## config.mk

```make
export PLATFORM = ihp-sg13g2
export DESIGN_NAME = miriscv_run_ctrl
export DESIGN_NICKNAME = d
export VERILOG_FILES = /design/src/rtl/miriscv_run_pkg.sv /design/src/rtl/miriscv_sat_counter.sv /design/src/rtl/miriscv_run_ctrl.sv
export SDC_FILE = /design/constraint.sdc
export NUM_CORES = 1
export LEC_CHECK = 0
export BUFFER_PORTS_ARGS = -buffer_cell sg13g2_buf_2
export CAP_MARGIN = 5
export CORE_AREA = 18 18 162 200
export DETAILED_ROUTE_END_ITERATION = 16
export DIE_AREA = 0 0 180 218
export PLACE_DENSITY = 0.82
export SLEW_MARGIN = 15
export SYNTH_ARGS = -nofsm -noshare
export SYNTH_HDL_FRONTEND = slang
export SYNTH_SLANG_ARGS = --single-unit
export TNS_END_PERCENT = 1
```

## constraint.sdc

```tcl
create_clock -name clk_i -period 1.42 [get_ports clk_i]
set_clock_uncertainty 0.2 [all_clocks]
set_input_delay 0.142 -clock clk_i [delete_from_list [all_inputs] [get_ports clk_i]]
set_output_delay 0.142 -clock clk_i [all_outputs]
set_load 0.1 [all_outputs]
```

## src/rtl/miriscv_run_pkg.sv

```systemverilog
// Shared types and constants for the miriscv run-control block.
package miriscv_run_pkg;

  typedef enum logic [1:0] {
    ST_HOLD = 2'd0,
    ST_RUN  = 2'd1,
    ST_DONE = 2'd2
  } run_state_e;

  // Last word of the 512-word data RAM acts as the halt mailbox.
  localparam logic [31:0] TOHOST_ADDR_DEF = 32'h0000_07FC;
  localparam int unsigned PASS_CODE       = 1;

endpackage

```

## src/rtl/miriscv_sat_counter.sv

```systemverilog
// Up-counter with enable, synchronous clear and saturation at all-ones.
module miriscv_sat_counter
  import miriscv_run_pkg::*;
#(
  parameter int unsigned W = 32
) (
  input  logic         clk,
  input  logic         rst_n,
  input  logic         en,
  input  logic         clr,
  output logic [W-1:0] cnt,
  output logic         sat
);

  assign sat = &cnt;

  always_ff @(posedge clk or negedge rst_n) begin
    if (!rst_n) begin
      cnt <= '0;
    end else if (clr) begin
      cnt <= '0;
    end else if (en && !sat) begin
      cnt <= cnt + 1'b1;
    end
  end

endmodule

```

## src/rtl/miriscv_run_ctrl.sv

```systemverilog
// Run control for miriscv_top: reset-hold sequence, cycle budget,
// tohost halt detection and idle watchdog, with sticky result flags.
module miriscv_run_ctrl
  import miriscv_run_pkg::*;
#(
  parameter int ADDR_W       = 32,
  parameter int DATA_W       = 32,
  parameter int CNT_W        = 32,
  parameter int RST_CYCLES   = 2,
  parameter int MAX_CYCLES   = 1000,
  parameter logic [ADDR_W-1:0] TOHOST_ADDR = ADDR_W'(TOHOST_ADDR_DEF),
  parameter int HALT_MODE    = 1,
  parameter int IDLE_LIMIT   = 256,
  parameter int HOLD_ON_DONE = 1
) (
  input  logic              clk_i,
  input  logic              rst_n_i,
  input  logic              data_req_i,
  input  logic              data_we_i,
  input  logic [ADDR_W-1:0] data_addr_i,
  input  logic [DATA_W-1:0] data_wdata_i,
  output logic              core_rst_n_o,
  output logic              running_o,
  output logic              done_o,
  output logic              pass_o,
  output logic              timeout_o,
  output logic              hang_o,
  output logic [DATA_W-2:0] exit_code_o,
  output logic [CNT_W-1:0]  cycle_cnt_o
);

  run_state_e       st_q, st_d;
  logic             in_hold, in_run;
  logic             halt_hit, to_hit, hang_hit, finish;
  logic [CNT_W-1:0] hold_cnt, idle_cnt;
  logic             hold_sat, cyc_sat, idle_sat;
  logic             unused_sat;

  assign in_hold    = (st_q == ST_HOLD);
  assign in_run     = (st_q == ST_RUN);
  assign unused_sat = hold_sat ^ cyc_sat ^ idle_sat;

  miriscv_sat_counter #(.W(CNT_W)) u_hold_cnt (
    .clk   (clk_i),
    .rst_n (rst_n_i),
    .en    (in_hold),
    .clr   (!in_hold),
    .cnt   (hold_cnt),
    .sat   (hold_sat)
  );

  miriscv_sat_counter #(.W(CNT_W)) u_cycle_cnt (
    .clk   (clk_i),
    .rst_n (rst_n_i),
    .en    (in_run),
    .clr   (1'b0),
    .cnt   (cycle_cnt_o),
    .sat   (cyc_sat)
  );

  miriscv_sat_counter #(.W(CNT_W)) u_idle_cnt (
    .clk   (clk_i),
    .rst_n (rst_n_i),
    .en    (in_run && !data_req_i),
    .clr   (!in_run || data_req_i),
    .cnt   (idle_cnt),
    .sat   (idle_sat)
  );

  assign halt_hit = (HALT_MODE != 0) && data_req_i && data_we_i &&
                    (data_addr_i == TOHOST_ADDR) && (data_wdata_i != '0);
  assign to_hit   = (MAX_CYCLES != 0) && (cycle_cnt_o == CNT_W'(MAX_CYCLES - 1));
  assign hang_hit = (IDLE_LIMIT != 0) && !data_req_i &&
                    (idle_cnt == CNT_W'(IDLE_LIMIT - 1));

  always_comb begin
    st_d   = st_q;
    finish = 1'b0;
    case (st_q)
      ST_HOLD: if (hold_cnt == CNT_W'(RST_CYCLES - 1)) st_d = ST_RUN;
      ST_RUN: begin
        if (halt_hit || to_hit || hang_hit) begin
          st_d   = ST_DONE;
          finish = 1'b1;
        end
      end
      ST_DONE: st_d = ST_DONE;
      default: st_d = ST_HOLD;
    endcase
  end

  // Outputs are decoded from the next state so they change on the same
  // edge as the state register and never glitch.
  always_ff @(posedge clk_i or negedge rst_n_i) begin
    if (!rst_n_i) begin
      st_q         <= ST_HOLD;
      core_rst_n_o <= 1'b0;
      running_o    <= 1'b0;
      done_o       <= 1'b0;
      pass_o       <= 1'b0;
      timeout_o    <= 1'b0;
      hang_o       <= 1'b0;
      exit_code_o  <= '0;
    end else begin
      st_q         <= st_d;
      core_rst_n_o <= (st_d == ST_RUN) || ((st_d == ST_DONE) && (HOLD_ON_DONE == 0));
      running_o    <= (st_d == ST_RUN);
      done_o       <= (st_d == ST_DONE);
      if (finish) begin
        if (halt_hit) begin
          pass_o      <= (data_wdata_i == DATA_W'(PASS_CODE));
          exit_code_o <= data_wdata_i[DATA_W-1:1];
        end else if (to_hit) begin
          timeout_o <= 1'b1;
        end else begin
          hang_o <= 1'b1;
        end
      end
    end
  end

endmodule

```

==> impl_summary.md, run 1 <==
Logic synthesis
The number of nets in the synthesized netlist is 785. The summed instance area of the synthesized netlist is 12900 µm². For this run, the number of Yosys warnings is 1.

The number of different library cells used by synthesis comes to 34. After synthesis, the largest area contributor takes up 50.2% of total cell area. The synthesized-area fraction occupied by ao, oa, aoi and oai cells is 6.75%. The gate count of the mapped netlist is 717.

The dominant synthesized flop cell is sg13g2_dfrbpq_1. Ranked by instance count, the synthesized netlist is headed by 132 x sg13g2_dfrbpq_1, 48 x sg13g2_mux2_1, 44 x sg13g2_a21oi_1. The most frequent cell after synthesis is sg13g2_dfrbpq_1. Summing the areas of all and, or, nand and nor instances in the mapped netlist gives 27.5% of the synthesized area. The average cell area after synthesis is 18.0 µm². By area the synthesized netlist is led by sg13g2_dfrbpq_1 50%, sg13g2_mux2_1 6.8%, sg13g2_and4_1 3.4%. The synthesized-area fraction occupied by xor and xnor cells is under 10%. After synthesis the netlist holds a flip-flop and latch count of about 130. The post-synthesis cell type with the largest combined area is sg13g2_dfrbpq_1.

The share of cell area taken by muxes after synthesis is under 10%. The register area share after synthesis is between 50% and 60%. The largest family of logic cells by synthesized area is simple AND/OR/NAND/NOR gates.

Run status
The checks that failed: fanout limit, setup timing. The flow ran to the end, but the final reports show violations.

Worst setup path
The reg-to-reg setup timing slack is -0.21 ns. STA classifies the critical path endpoint as a flop. The largest driver fanout on the critical path is 4. The most critical setup path has its startpoint at u_idle_cnt.cnt[26]$_DFFE_PN0P_. The arrival time at the worst endpoint is 1.65 ns. The number of cells traversed by the worst register-to-register path is 8. The worst setup path is of the flop to flop kind. The sort of element at the start of the critical path is a flop. The endpoint identified for the worst register-to-register timing path is u_idle_cnt.cnt[14]$_DFFE_PN0P_. The critical path data required time is 1.44 ns.

The startpoint identified for the worst register-to-register timing path is u_idle_cnt.cnt[26]$_DFFE_PN0P_.

Clocking
The TritonCTS sink count is 132. The total clock buffers created by CTS is 49. After clock tree synthesis, the clock-pin slew on the worst setup and hold paths is around 0.030 ns.

The master cell of the clock root buffer is sg13g2_buf_8. At the later pin of the worst-skew pair, clock insertion delay measures about 0.37 ns. The largest buffer count on any clock path is 3. The number of levels the H-tree was split into is 5.

The CTS tree is built.

Route
In the routed layout, each cell is associated on average with a via count of 7.16. Summed over all layers, the routed wires come to 39300 µm. The first detailed-routing pass ran for 5 iterations.

In this run the remaining antenna-violating nets after routing total 0. In the routed design, unresolved DRC markers number 0. After the first detailed-routing iteration, the DRC count stood at 778. The average wire length per cell after detail routing is 34.3 µm.

For this block, the via count after detailed routing is 8196.

Finish
The core utilization of the finished layout is 71.3%. The fraction of layout cells with a size suffix above 1 is 31.5%. The growth of design area from synthesis to finish is 41.1%. The finished cells cover approximately 18000 µm². At the end of the flow, the number of nets in the layout was around 1200. The number of inserted diodes is 0. Once layout is complete, the cells apart from fillers number 1144.

Floorplanning
The design received a total of 0 well taps at floorplan. The initial standard-cell utilization of the core is 50.5%. The die width is about 180 µm. The floorplan has 47 rows. The die is 218 µm tall. Pin placement for this block handled ~140 I/O pins. The core outline area is 25500 µm².

The die covers slightly below 40000 µm².

Global route
The via count of the first global-routing pass is 7387. The largest net degree at the start of global routing is 17. After global routing the overflow that remains totals 0. The overall track demand over capacity in global routing is 11.9%. The number of antenna violations at the first check in global routing is 0. The first global-routing pass estimated roughly 53000 µm of wire.

Worst hold path
The worst min-delay path class is input port to flop. The worst hold path begins at data_wdata_i[17]. The worst hold path terminates at pass_o$_DFFE_PN0P_. The hold-critical path depth is 5.

Placement
The number of placed cells counting well taps is 1036. The post-DP HPWL is 22100 µm. The global placement routability congestion is slightly below 0.6. Summing all placed instances gives a cell area of 15600 µm². Prior to clock tree synthesis, the placed netlist has a worst setup slack of -0.256 ns. The number of buffers inserted by port buffering is around 140.

STA
The worst slew slack as a fraction of its limit is between 80 and 90%. The max-slew violation count is 0. Setup repair after global routing could not meet its margin everywhere. The fmax is 613 MHz.

The final hold violation count is 0. The max-fanout violation count is 1. The final critical-path setup slack is -0.212 ns. The post-route clock period utilization is 115%.

The number of setup violations in the final report is 81. The actual transition at the worst max-transition pin is 0.282 ns. For the finished layout, the period the worst path requires is around 1.6 ns. The worst hold slack across all endpoints is 0.0371 ns.

Pwr
The switching share of total power is ~16%. The clock power share is 48.1%. The internal power is about 8.6 mW. Of the total power, combinational logic draws 2.8%.

The largest vdd supply drop is 16.6 mV. In this run the static leakage power is 634 nW. In this run the power spent charging and discharging nets is 1.67 mW. Dividing total power by cell area gives a power density of 563 nW/µm².

Per report_power, the sequential group accounts for between 40% and 50% of the total.

Job
Across the run, the number of max-cap violations was 0.
-- stage by stage --
step / setup TNS [ns] / total power, mW
4_1_cts: -2.41 / 10.1
6_report: -4.67 / 10.2
3_5_place_dp: -10.39 / 5.27
5_1_grt: -9.04 / 10.4
3_3_place_gp: -8.81 / 5.26
2_1_floorplan: -5.94 / 5.09
-- critical path, stage by stage, from the launching register on --
cell	delay [ns]
sg13g2_dfrbpq_1	0.20
sg13g2_and4_1	0.19
sg13g2_nand4_1	0.18
sg13g2_buf_1	0.13
sg13g2_buf_2	0.10
sg13g2_nor3_2	0.15
sg13g2_buf_2	0.13
sg13g2_o21ai_1	0.08
sg13g2_a21oi_1	0.12
-- placed cells by master (no fill, tap or decap), types with 2 or more instances in the layout --
master	Yosys	routed
sg13g2_or4_1	2	2
sg13g2_nand2_2	0	2
sg13g2_a21o_1	6	6
sg13g2_dfrbpq_2	0	40
sg13g2_nor3_2	5	12
sg13g2_a21oi_1	44	37
sg13g2_and2_1	29	28
sg13g2_nand3_1	33	33
sg13g2_o21ai_1	31	31
sg13g2_nand4_1	40	40
sg13g2_nand2_1	39	37
sg13g2_or3_1	18	18
sg13g2_and4_1	30	22
sg13g2_a21oi_2	5	12
sg13g2_buf_16	0	16
sg13g2_or2_1	4	4
sg13g2_buf_2	21	190
sg13g2_xnor2_1	30	30
sg13g2_nand2b_1	5	4
sg13g2_nor4_1	38	25
sg13g2_nor4_2	4	17
sg13g2_nor2b_1	9	9
sg13g2_nand3b_1	9	9
sg13g2_inv_1	17	21
sg13g2_xor2_1	2	2
sg13g2_mux2_1	48	48
sg13g2_nor3_1	20	13
sg13g2_buf_1	24	187
sg13g2_and3_1	15	14
sg13g2_buf_4	6	11
sg13g2_nor2_1	39	36
sg13g2_a221oi_1	2	2
sg13g2_and4_2	1	9
sg13g2_or3_2	3	3
sg13g2_dfrbpq_1	132	92
sg13g2_buf_8	5	42
sg13g2_nor2_2	0	3
sg13g2_dlygate4sd3_1	0	33
-- final cells by class --
type	count	area (µm²)
inverter	17	92.5
clock inverter	4	21.8
fill	1002	7320
multi-input combinational	512	6020
sequential	132	6540
clock buffer	53	1530
timing repair buffer	426	3960
-- power by group through the flow --
stage               logic (mW)  clock network, mW  registers, mW
floorplan               0.0263                  0           5.07
global placement         0.199                  0           5.06
detailed placement       0.204                  0           5.06
CTS                      0.257               4.80           5.03
global route             0.305               5.06           5.02
finish                   0.284               4.91           5.03
-- registers in the layout, indices dropped and copies added (netlist names) --
signal           cells
u_idle_cnt.cnt      32
done_o               1
pass_o               1
u_hold_cnt.cnt      32
exit_code_o         31
u_cycle_cnt.cnt     32
hang_o               1
running_o            1
timeout_o            1
-- worst max-delay path by stage --
stage,endpoint,slack (ns),cells after the start
after floorplan,u_cycle_cnt.cnt[30]$_DFFE_PN0P_,-0.20,6
after global placement,exit_code_o[7]$_DFFE_PN0P_,-0.21,9
after detailed placement,exit_code_o[24]$_DFFE_PN0P_,-0.26,9
after CTS,u_idle_cnt.cnt[25]$_DFFE_PN0P_,-0.08,7
after global routing,u_idle_cnt.cnt[14]$_DFFE_PN0P_,-0.29,8
final,u_idle_cnt.cnt[14]$_DFFE_PN0P_,-0.21,8
-- logic make-up (layout without fill, tap and decap cells) --
logic type | count (synthesis) | after routing
AOI/OAI and AO/OA | 89 | 89
xor gates and xnor gates | 32 | 32
buffers and inverters | 73 | 500
DFF | 132 | 132
muxes | 48 | 48
and+or+nand+nor | 343 | 343
-- metal layers --
layer   wire (µm)  global-route usage (%)  up-vias
Metal1          -                       -     3569
Metal3      12900                    13.9      775
Metal4       6930                    2.56       30
Metal2      19400                    33.9     3822
Metal5         96                       0        -
-- repair_timing --
action / 4_1_cts / 5_1_grt
pin swaps: 23 / 39
setup endpoints to repair: 53 / 128
setup buffers: 4 / 7
hold endpoints to repair: 35 / 9
resized for setup: 33 / 59
hold buffers: 31 / 9
gates cloned: 0 / 0
(Power assumes the default switching activity.)
==> run 2, diff against run 1 <==
--- a/config.mk
+++ b/config.mk
@@ -10,7 +10,7 @@
 export CORE_AREA = 18 18 162 200
 export DETAILED_ROUTE_END_ITERATION = 16
 export DIE_AREA = 0 0 180 218
-export PLACE_DENSITY = 0.82
+export PLACE_DENSITY = 0.77
 export SLEW_MARGIN = 15
 export SYNTH_ARGS = -nofsm -noshare
 export SYNTH_HDL_FRONTEND = slang
==> run 2 against run 1 <==
Compared with the run above: the run still ends with fanout limit, setup timing unresolved; fmax up 7.9%; cell area up 0.10%; hold slack better by 0.029 ns; sequential share of layout area down 0.076 points.
==> impl_summary.md, run 2 (synthesis gave the netlist of run 1 again) <==
Worst hold path
The path with the worst hold slack has its endpoint at pass_o$_DFFE_PN0P_. Along the worst hold path, the cell count comes to 6. The worst hold path begins at data_wdata_i[21].

The path class of the tightest hold or removal check is input port to flop.

Clocking
The CTS tree is built. Clock latency on the worst-skew pair, taken at its later pin, is 0.38 ns. Clock tree synthesis selected as its root buffer the cell sg13g2_buf_8. The clock slew at the register clock pins of the worst setup and hold paths is 0.02 ns. In this run, CTS created clock tree buffers numbering 49.

The clock passes through at most 3 buffers. The number of levels the H-tree was split into is 5. For this design, the sink count on the clock tree is 132.

Worst setup path
The largest individual stage delay along the critical path comes from the cell sg13g2_and4_2. The critical path goes through and4_1 -> and4_2 -> buf_2 -> buf_2 -> nand4_1 -> xor2_1 -> nor2_1. The longest individual stage delay on the worst path is 0.22 ns.

The number of cells traversed by the worst register-to-register path is 7. The critical setup path kind is flop to flop. The critical path data required time is 1.45 ns.

STA classifies the critical path endpoint as a flop. The startpoint identified for the worst register-to-register timing path is u_hold_cnt.cnt[0]$_DFFE_PN0P_. Among the stages of the critical path, the cell type that occurs most often is sg13g2_buf_2. Across all register-to-register paths, the minimum setup slack is -0.09 ns. Tracing the worst setup path back leads to its startpoint at u_hold_cnt.cnt[0]$_DFFE_PN0P_. The worst setup path is launched from a flop.

The arrival time at the worst endpoint is 1.54 ns. In this run the critical register-to-register path is captured at u_hold_cnt.cnt[28]$_DFFE_PN0P_. The largest driver fanout on the critical path is 5.

Route
After detailed routing, the average wire length per cell comes to 31.9 µm. The number of routed nets with antenna violations is 0. The Metal3 wirelength from detailed routing is 13500 µm. For this block, the initial DRC count from the detailed router was 622. In the routed layout, each cell is associated on average with a via count of 6.76. Wire segments on Metal4 add up to 3660 µm in the final route. The detailed router placed ~7800 vias in this run. The post-route DRC violation count is 0. The length of routed wiring on Metal2 is around 19000 µm. The final wirelength is approximately 37000 µm.

The pre-antenna-repair detailed-routing pass consisted of 5 iterations.

Finish
The final instance area is 18200 µm². In the layout the commonest cells are 196 x sg13g2_buf_2, 186 x sg13g2_buf_1, 96 x sg13g2_dfrbpq_1. Leaving out fill and tap cells, the most frequent cell in the layout is sg13g2_buf_2. Cells fill 71.3% of the core in the end.

Across the whole layout, storage elements account for between 6000 and 7000 µm². The total area of multi-input combinational cells is 5970 µm². After filler insertion, the fill cell instance count of the layout stands at 1031.

The post-route netlist has 31.0% of its cells at a drive strength greater than 1. 0 antenna diodes ended up in the layout. The growth of design area from synthesis to finish is 41.2%. The largest registers in the layout are u_cycle_cnt.cnt x32, u_hold_cnt.cnt x32, u_idle_cnt.cnt x32. The net count of the finished layout is 1213.

Pwr
VDD sags by at most just over 9 mV. For this design the static power due to leakage is 627 nW. The total power divided by cell area is 559 nW/µm².

Floorplanning
The count of inserted tapcells is 0. The die is 218 µm tall. Once the floorplan was initialized, standard cells occupied 50.5% of the core.

The area of the die is 39200 µm². The die width is 180 µm. The row count is 47.

The core outline area is 25500 µm². In this run the count of I/O pins placed on the die edge is between 100 and 150.

Global route
The largest net degree at the start of global routing is 17. Global routing used 11.3% of the available tracks. The number of antenna violations at the first check in global routing came to 0. The aggregate global routing overflow is 0. The via count of the first global-routing pass is a little over 7000. The first global-routing pass estimated approximately 51000 µm of wire.

Run status
The checks that failed: fanout limit, setup timing. The flow ran to the end, but the final reports show violations.

STA
The max-fanout violation count is 1. Setup repair after global routing could not meet its margin everywhere. The fmax is between 600 and 700 MHz. The actual transition at the worst max-transition pin is 0.290 ns. The final critical-path setup slack is -0.0924 ns.

Setup violations remaining at the end of the flow were counted as 47. The final hold violation count was 0. For the final routed database, the setup TNS stands at -1.47 ns. Dividing the final minimum period by the clock period gives 107%. The clock period minus worst slack is 1.51 ns.

The max-slew violation count is 0. Measured against its own limit, the worst slew margin works out to 88.4%.

Job
The tool flagged a number of max-cap violations equal to 0.

Placement
After detailed placement, the total cell area comes to 15600 µm². The number of buffers inserted by port buffering is ~140. The global placement routability congestion is 0.618.

The wire-length estimate of the detail-placed layout is approximately 22000 µm.
==> run 2: power by group <==
group / switching (mW) / total [mW] / internal (mW)
Sequential: 0.00265 / 5.03 / 5.02
Combinational: 0.142 / 0.291 / 0.150
Clock: 1.49 / 4.86 / 3.37
Total: 1.64 / 10.2 / 8.54
==> run 2: cell type report <==
type                       count  area share [%]
inverter                      17           0.509
timing repair buffer         433            22.3
clock inverter                 4           0.120
multi-input combinational    512            32.8
sequential                   132            35.9
clock buffer                  52            8.39
==> run 2: critical path: cells and delay by family (launching register included) <==
family / cells / cell delay [ns]
flip-flops: 1 / 0.20
AND/OR/NAND/NOR: 4 / 0.64
buffers and inverters: 2 / 0.19
XOR/XNOR: 1 / 0.15
==> run 2: repair_timing <==
action | CTS | global route
gates cloned | 0 | 0
hold endpoints to repair | 52 | 14
setup buffers | 16 | 6
resized for setup | 18 | 68
endpoints found under the setup margin | 46 | 120
hold buffers | 29 | 14
pin swaps | 23 | 42
==> run 2: through the flow <==
step / total power [mW] / hold slack, ns / worst slack, ns / cells
6_report: 10.2 / 0.0657 / -0.0924 / 1150
5_1_grt: 10.4 / 0.0362 / -0.170 / 1150
4_1_cts: 10.1 / -0.257 / -0.0467 / 1132
3_5_place_dp: 5.26 / 0.0892 / -0.246 / 1031
3_3_place_gp: 5.26 / 0.0827 / -0.189 / 1031
2_1_floorplan: 5.09 / 0.0390 / -0.199 / 717
==> run 2: metal layers <==
layer	vias up	share of wire (%)	GRT usage (%)
Metal1	3587	-	-
Metal5	-	0.11	0
Metal3	486	37	14.9
Metal2	3693	53	31.5
Metal4	6	10	1.09
==> run 2: worst max-delay path by stage <==
stage / endpoint / depth (start not counted)
6_report: u_hold_cnt.cnt[28]$_DFFE_PN0P_ / 7
2_1_floorplan: u_cycle_cnt.cnt[30]$_DFFE_PN0P_ / 6
3_3_place_gp: exit_code_o[7]$_DFFE_PN0P_ / 8
3_5_place_dp: exit_code_o[0]$_DFFE_PN0P_ / 8
4_1_cts: u_cycle_cnt.cnt[26]$_DFFE_PN0P_ / 5
5_1_grt: u_idle_cnt.cnt[27]$_DFFE_PN0P_ / 7
==> run 3, diff against run 2 <==
--- a/config.mk
+++ b/config.mk
@@ -5,14 +5,16 @@
 export SDC_FILE = /design/constraint.sdc
 export NUM_CORES = 1
 export LEC_CHECK = 0
+export ABC_AREA = 1
 export BUFFER_PORTS_ARGS = -buffer_cell sg13g2_buf_2
 export CAP_MARGIN = 5
-export CORE_AREA = 18 18 162 200
+export CORE_AREA = 18 18 168 209
 export DETAILED_ROUTE_END_ITERATION = 16
-export DIE_AREA = 0 0 180 218
+export DIE_AREA = 0 0 186 227
 export PLACE_DENSITY = 0.77
 export SLEW_MARGIN = 15
 export SYNTH_ARGS = -nofsm -noshare
 export SYNTH_HDL_FRONTEND = slang
+export SYNTH_HIERARCHICAL = 1
 export SYNTH_SLANG_ARGS = --single-unit
 export TNS_END_PERCENT = 1
==> run 3 against run 2 <==
Compared with the run above: the flow still finishes with violations (fanout limit, setup timing); clock power shrank 3%; critical path depth grew 11; fmax shrank 39%; critical path type unchanged; highest routed layer unchanged.
==> impl_summary.md, run 3 <==
Route
The total number of vias is 8529. Dividing the detail-routed via count by the number of cells gives 5.79. The number of DRC markers in iteration 0 is 526. After detailed routing, the average wire length per cell comes to 22.6 µm.

After detailed routing, the total wire length is between 30000 and 40000 µm. For this run, design rule violations remaining after detail routing come to 0. The first-pass detailed-route iteration total is 5.

Once detail routing completed, the nets flagged for antenna violations numbered 0.

Placement
Summed over all nets, the half-perimeter wirelength after detailed placement is about 24000 µm. The count of buffers added on input and output ports is ~140. The number of placed cells counting well taps is 1373. The global placement routability congestion is 0.502. Summing all placed instances gives a cell area of 17000 µm². OpenSTA, run right after detailed placement, puts the worst setup slack at -0.953 ns.

Clocking
The clock slew at the register clock pins of the worst setup and hold paths is 0.03 ns. The master cell of the clock root buffer is sg13g2_buf_8. In this run the number of H-tree levels came out at 5. The CTS tree is built. Buffers inserted during clock tree synthesis total 49.

At the later pin of the worst-skew pair, clock insertion delay measures 0.37 ns. The largest buffer count on any clock path is 3. The clock net in this run drives a total of roughly 130 sinks.

Global route
The via count of the first global-routing pass is approximately 8000. For this run the aggregate overflow at the end of global routing stands at 0. The first global-routing pass estimated roughly 51000 µm of wire. Entering global routing, the biggest net connects 20 pins. The number of antenna violations at the first check in global routing is 0.

The overall track demand over capacity in global routing is roughly a tenth.

Worst hold path
The tightest min-delay check is of the input port to flop type. The worst min-delay path endpoint is pass_o$_DFFE_PN0P_. In this run the most critical hold path is launched from data_wdata_i[12]. The hold-critical path depth is 9.

STA
After layout, the minimum clock period comes to 2.47 ns. The post-route clock period utilization is 174%. The actual transition at the worst max-transition pin is 0.263 ns. Setup repair after global routing could not meet its margin everywhere. The final hold violation count was 0. The worst hold slack across all endpoints is 0.0344 ns. Adding up every negative setup slack in the final design gives -88.70 ns. The max-fanout violation count is 1. The number of setup violations in the final report is about 110. Headroom to the max-slew limit came out at around 90%.

The final critical-path setup slack is -1.05 ns. The max-slew violation count is 0. The fmax is 405 MHz.

Logic synthesis
Counting every net in the synthesized netlist gives 1103. Yosys printed 6 warnings. The summed instance area of the synthesized netlist is approximately 14000 µm².

After synthesis, the mean cell area works out to approximately 14 µm². The gate count of the mapped netlist is 1035.

Finish
0 antenna diodes ended up in the layout. Once layout is complete, the utilization of the core stands at between 60% and 70%. The most common library cell in the layout ignoring fill and taps is sg13g2_buf_1. In the layout the commonest cells are 191 x sg13g2_buf_1, 164 x sg13g2_buf_2, 158 x sg13g2_nand2_1.

The post-route netlist has 26.6% of its cells at a drive strength greater than 1. The final instance area is just under 20000 µm². The count of cells in the finished layout, fillers not included, comes to 1473.

In the final layout, the registers with the most flip-flops are u_cycle_cnt/cnt x32, u_hold_cnt/cnt x32, u_idle_cnt/cnt x32. The number of fillers in the final layout is 1348. The growth of design area from synthesis to finish is 34.5%. The net count of the finished layout is 1538.

Worst setup path
The number of cells on the worst reg-to-reg path is 18. STA puts the critical path data required time at 1.45 ns. The arrival time at the worst endpoint is 2.50 ns. The critical setup path kind is flop to flop. Traced cell by cell, the critical path runs through nand2_2 -> nor3_2 -> nand4_1 -> nor3_2 -> nand4_1 -> buf_2 -> nor3_2 -> nand4_1 -> nor3_2 -> nand3_1 -> buf_1 -> nor3_2 -> nand3_1 -> nand2_2 -> nand2_2 -> buf_4 -> buf_1 -> o21ai_1. The longest individual stage delay on the worst path is 0.20 ns.

The worst register-to-register path ends at u_idle_cnt/cnt[16]$_DFFE_PN0P_. STA classifies the critical path startpoint as a flop. Grouping stages by cell kind, the critical path spends the most delay in simple AND/OR/NAND/NOR gates. By instance count, the cell type seen most on the critical path is sg13g2_nor3_2. In this run the register-to-register setup slack is -1.05 ns. The type of element capturing the critical path is a flop. The cell with the largest stage delay on the worst path is sg13g2_nand4_1.

The buffer and inverter count on the worst path is 4. The startpoint identified for the worst register-to-register timing path is u_idle_cnt/cnt[0]$_DFFE_PN0P_. The largest driver fanout on the critical path is 6.

Pwr
The sum of internal, switching and leakage power is ~10 mW. The leakage power summed over all cells is 706 nW. The largest vdd supply drop is 11.0 mV.

The total power divided by cell area is 524 nW/µm².

Job
The max-cap violation count is 0.

Floorplanning
The count of inserted tapcells is 0. During I/O placement, the number of pins put on the boundary was 137. The die outline height is 227 µm. The region available for standard cell placement spans about 28000 µm².

Row generation in the floorplan step produced 50 rows. The initial utilization of the core area, before any placement, comes to 50.8%. The die covers 42200 µm². Measured along the x axis, the die boundary spans around 190 µm.

Run status
The run finished, with violations left. The final reports fail on fanout limit, setup timing.
## run 3: power by group
| group | internal, mW | switching (mW) | total (mW) |
|---|---|---|---|
| combinational | 0.179 | 0.207 | 0.386 |
| clock | 3.35 | 1.35 | 4.70 |
| sequential | 5.05 | 0.00399 | 5.05 |
## run 3: layout make-up
class,instances,area (µm²),area share [%]
clock inverter,4,21.8,0.113
tie,1,7.26,0.0375
timing repair buffer,422,3980,20.6
inverter,129,719,3.72
clock buffer,50,1510,7.82
multi-input combinational,735,6620,34.2
sequential,132,6480,33.5
## run 3: how the worst max path moves through the flow
stage                                         startpoint                              end  depth (start not counted)
after floorplan           u_cycle_cnt/cnt[2]$_DFFE_PN0P_  u_cycle_cnt/cnt[12]$_DFFE_PN0P_                         18
after global placement    u_cycle_cnt/cnt[3]$_DFFE_PN0P_   u_cycle_cnt/cnt[6]$_DFFE_PN0P_                         15
after detailed placement   u_idle_cnt/cnt[1]$_DFFE_PN0P_    u_idle_cnt/cnt[2]$_DFFE_PN0P_                         16
after CTS                  u_idle_cnt/cnt[0]$_DFFE_PN0P_   u_idle_cnt/cnt[28]$_DFFE_PN0P_                         16
after global routing       u_idle_cnt/cnt[0]$_DFFE_PN0P_   u_idle_cnt/cnt[16]$_DFFE_PN0P_                         18
final                      u_idle_cnt/cnt[0]$_DFFE_PN0P_   u_idle_cnt/cnt[16]$_DFFE_PN0P_                         18
## run 3: worst register-to-register path: stages (launching register included)
cell	delay (ns)
sg13g2_dfrbpq_1	0.19
sg13g2_nand2_2	0.07
sg13g2_nor3_2	0.10
sg13g2_nand4_1	0.20
sg13g2_nor3_2	0.12
sg13g2_nand4_1	0.13
sg13g2_buf_2	0.11
sg13g2_nor3_2	0.10
sg13g2_nand4_1	0.17
sg13g2_nor3_2	0.12
sg13g2_nand3_1	0.13
sg13g2_buf_1	0.10
sg13g2_nor3_2	0.08
sg13g2_nand3_1	0.13
sg13g2_nand2_2	0.06
sg13g2_nand2_2	0.06
sg13g2_buf_4	0.10
sg13g2_buf_1	0.08
sg13g2_o21ai_1	0.10
## run 3: per-layer routing
layer | track usage (%) | share of wire (%) | routed length [µm] | vias up
Metal4 | 0.646 | 6.3 | 2090 | 2
Metal3 | 13.4 | 36 | 12100 | 381
Metal2 | 28.1 | 57 | 19200 | 3805
Metal5 | 0 | 0.015 | 5 | -
Metal1 | - | - | - | 4341
## run 3: what timing repair did
action,4_1_cts,5_1_grt
hold buffers,33,11
resized for setup,6,47
endpoints found under the hold margin,56,11
setup endpoints to repair,96,132
setup buffers,0,2
pin swaps,2,10
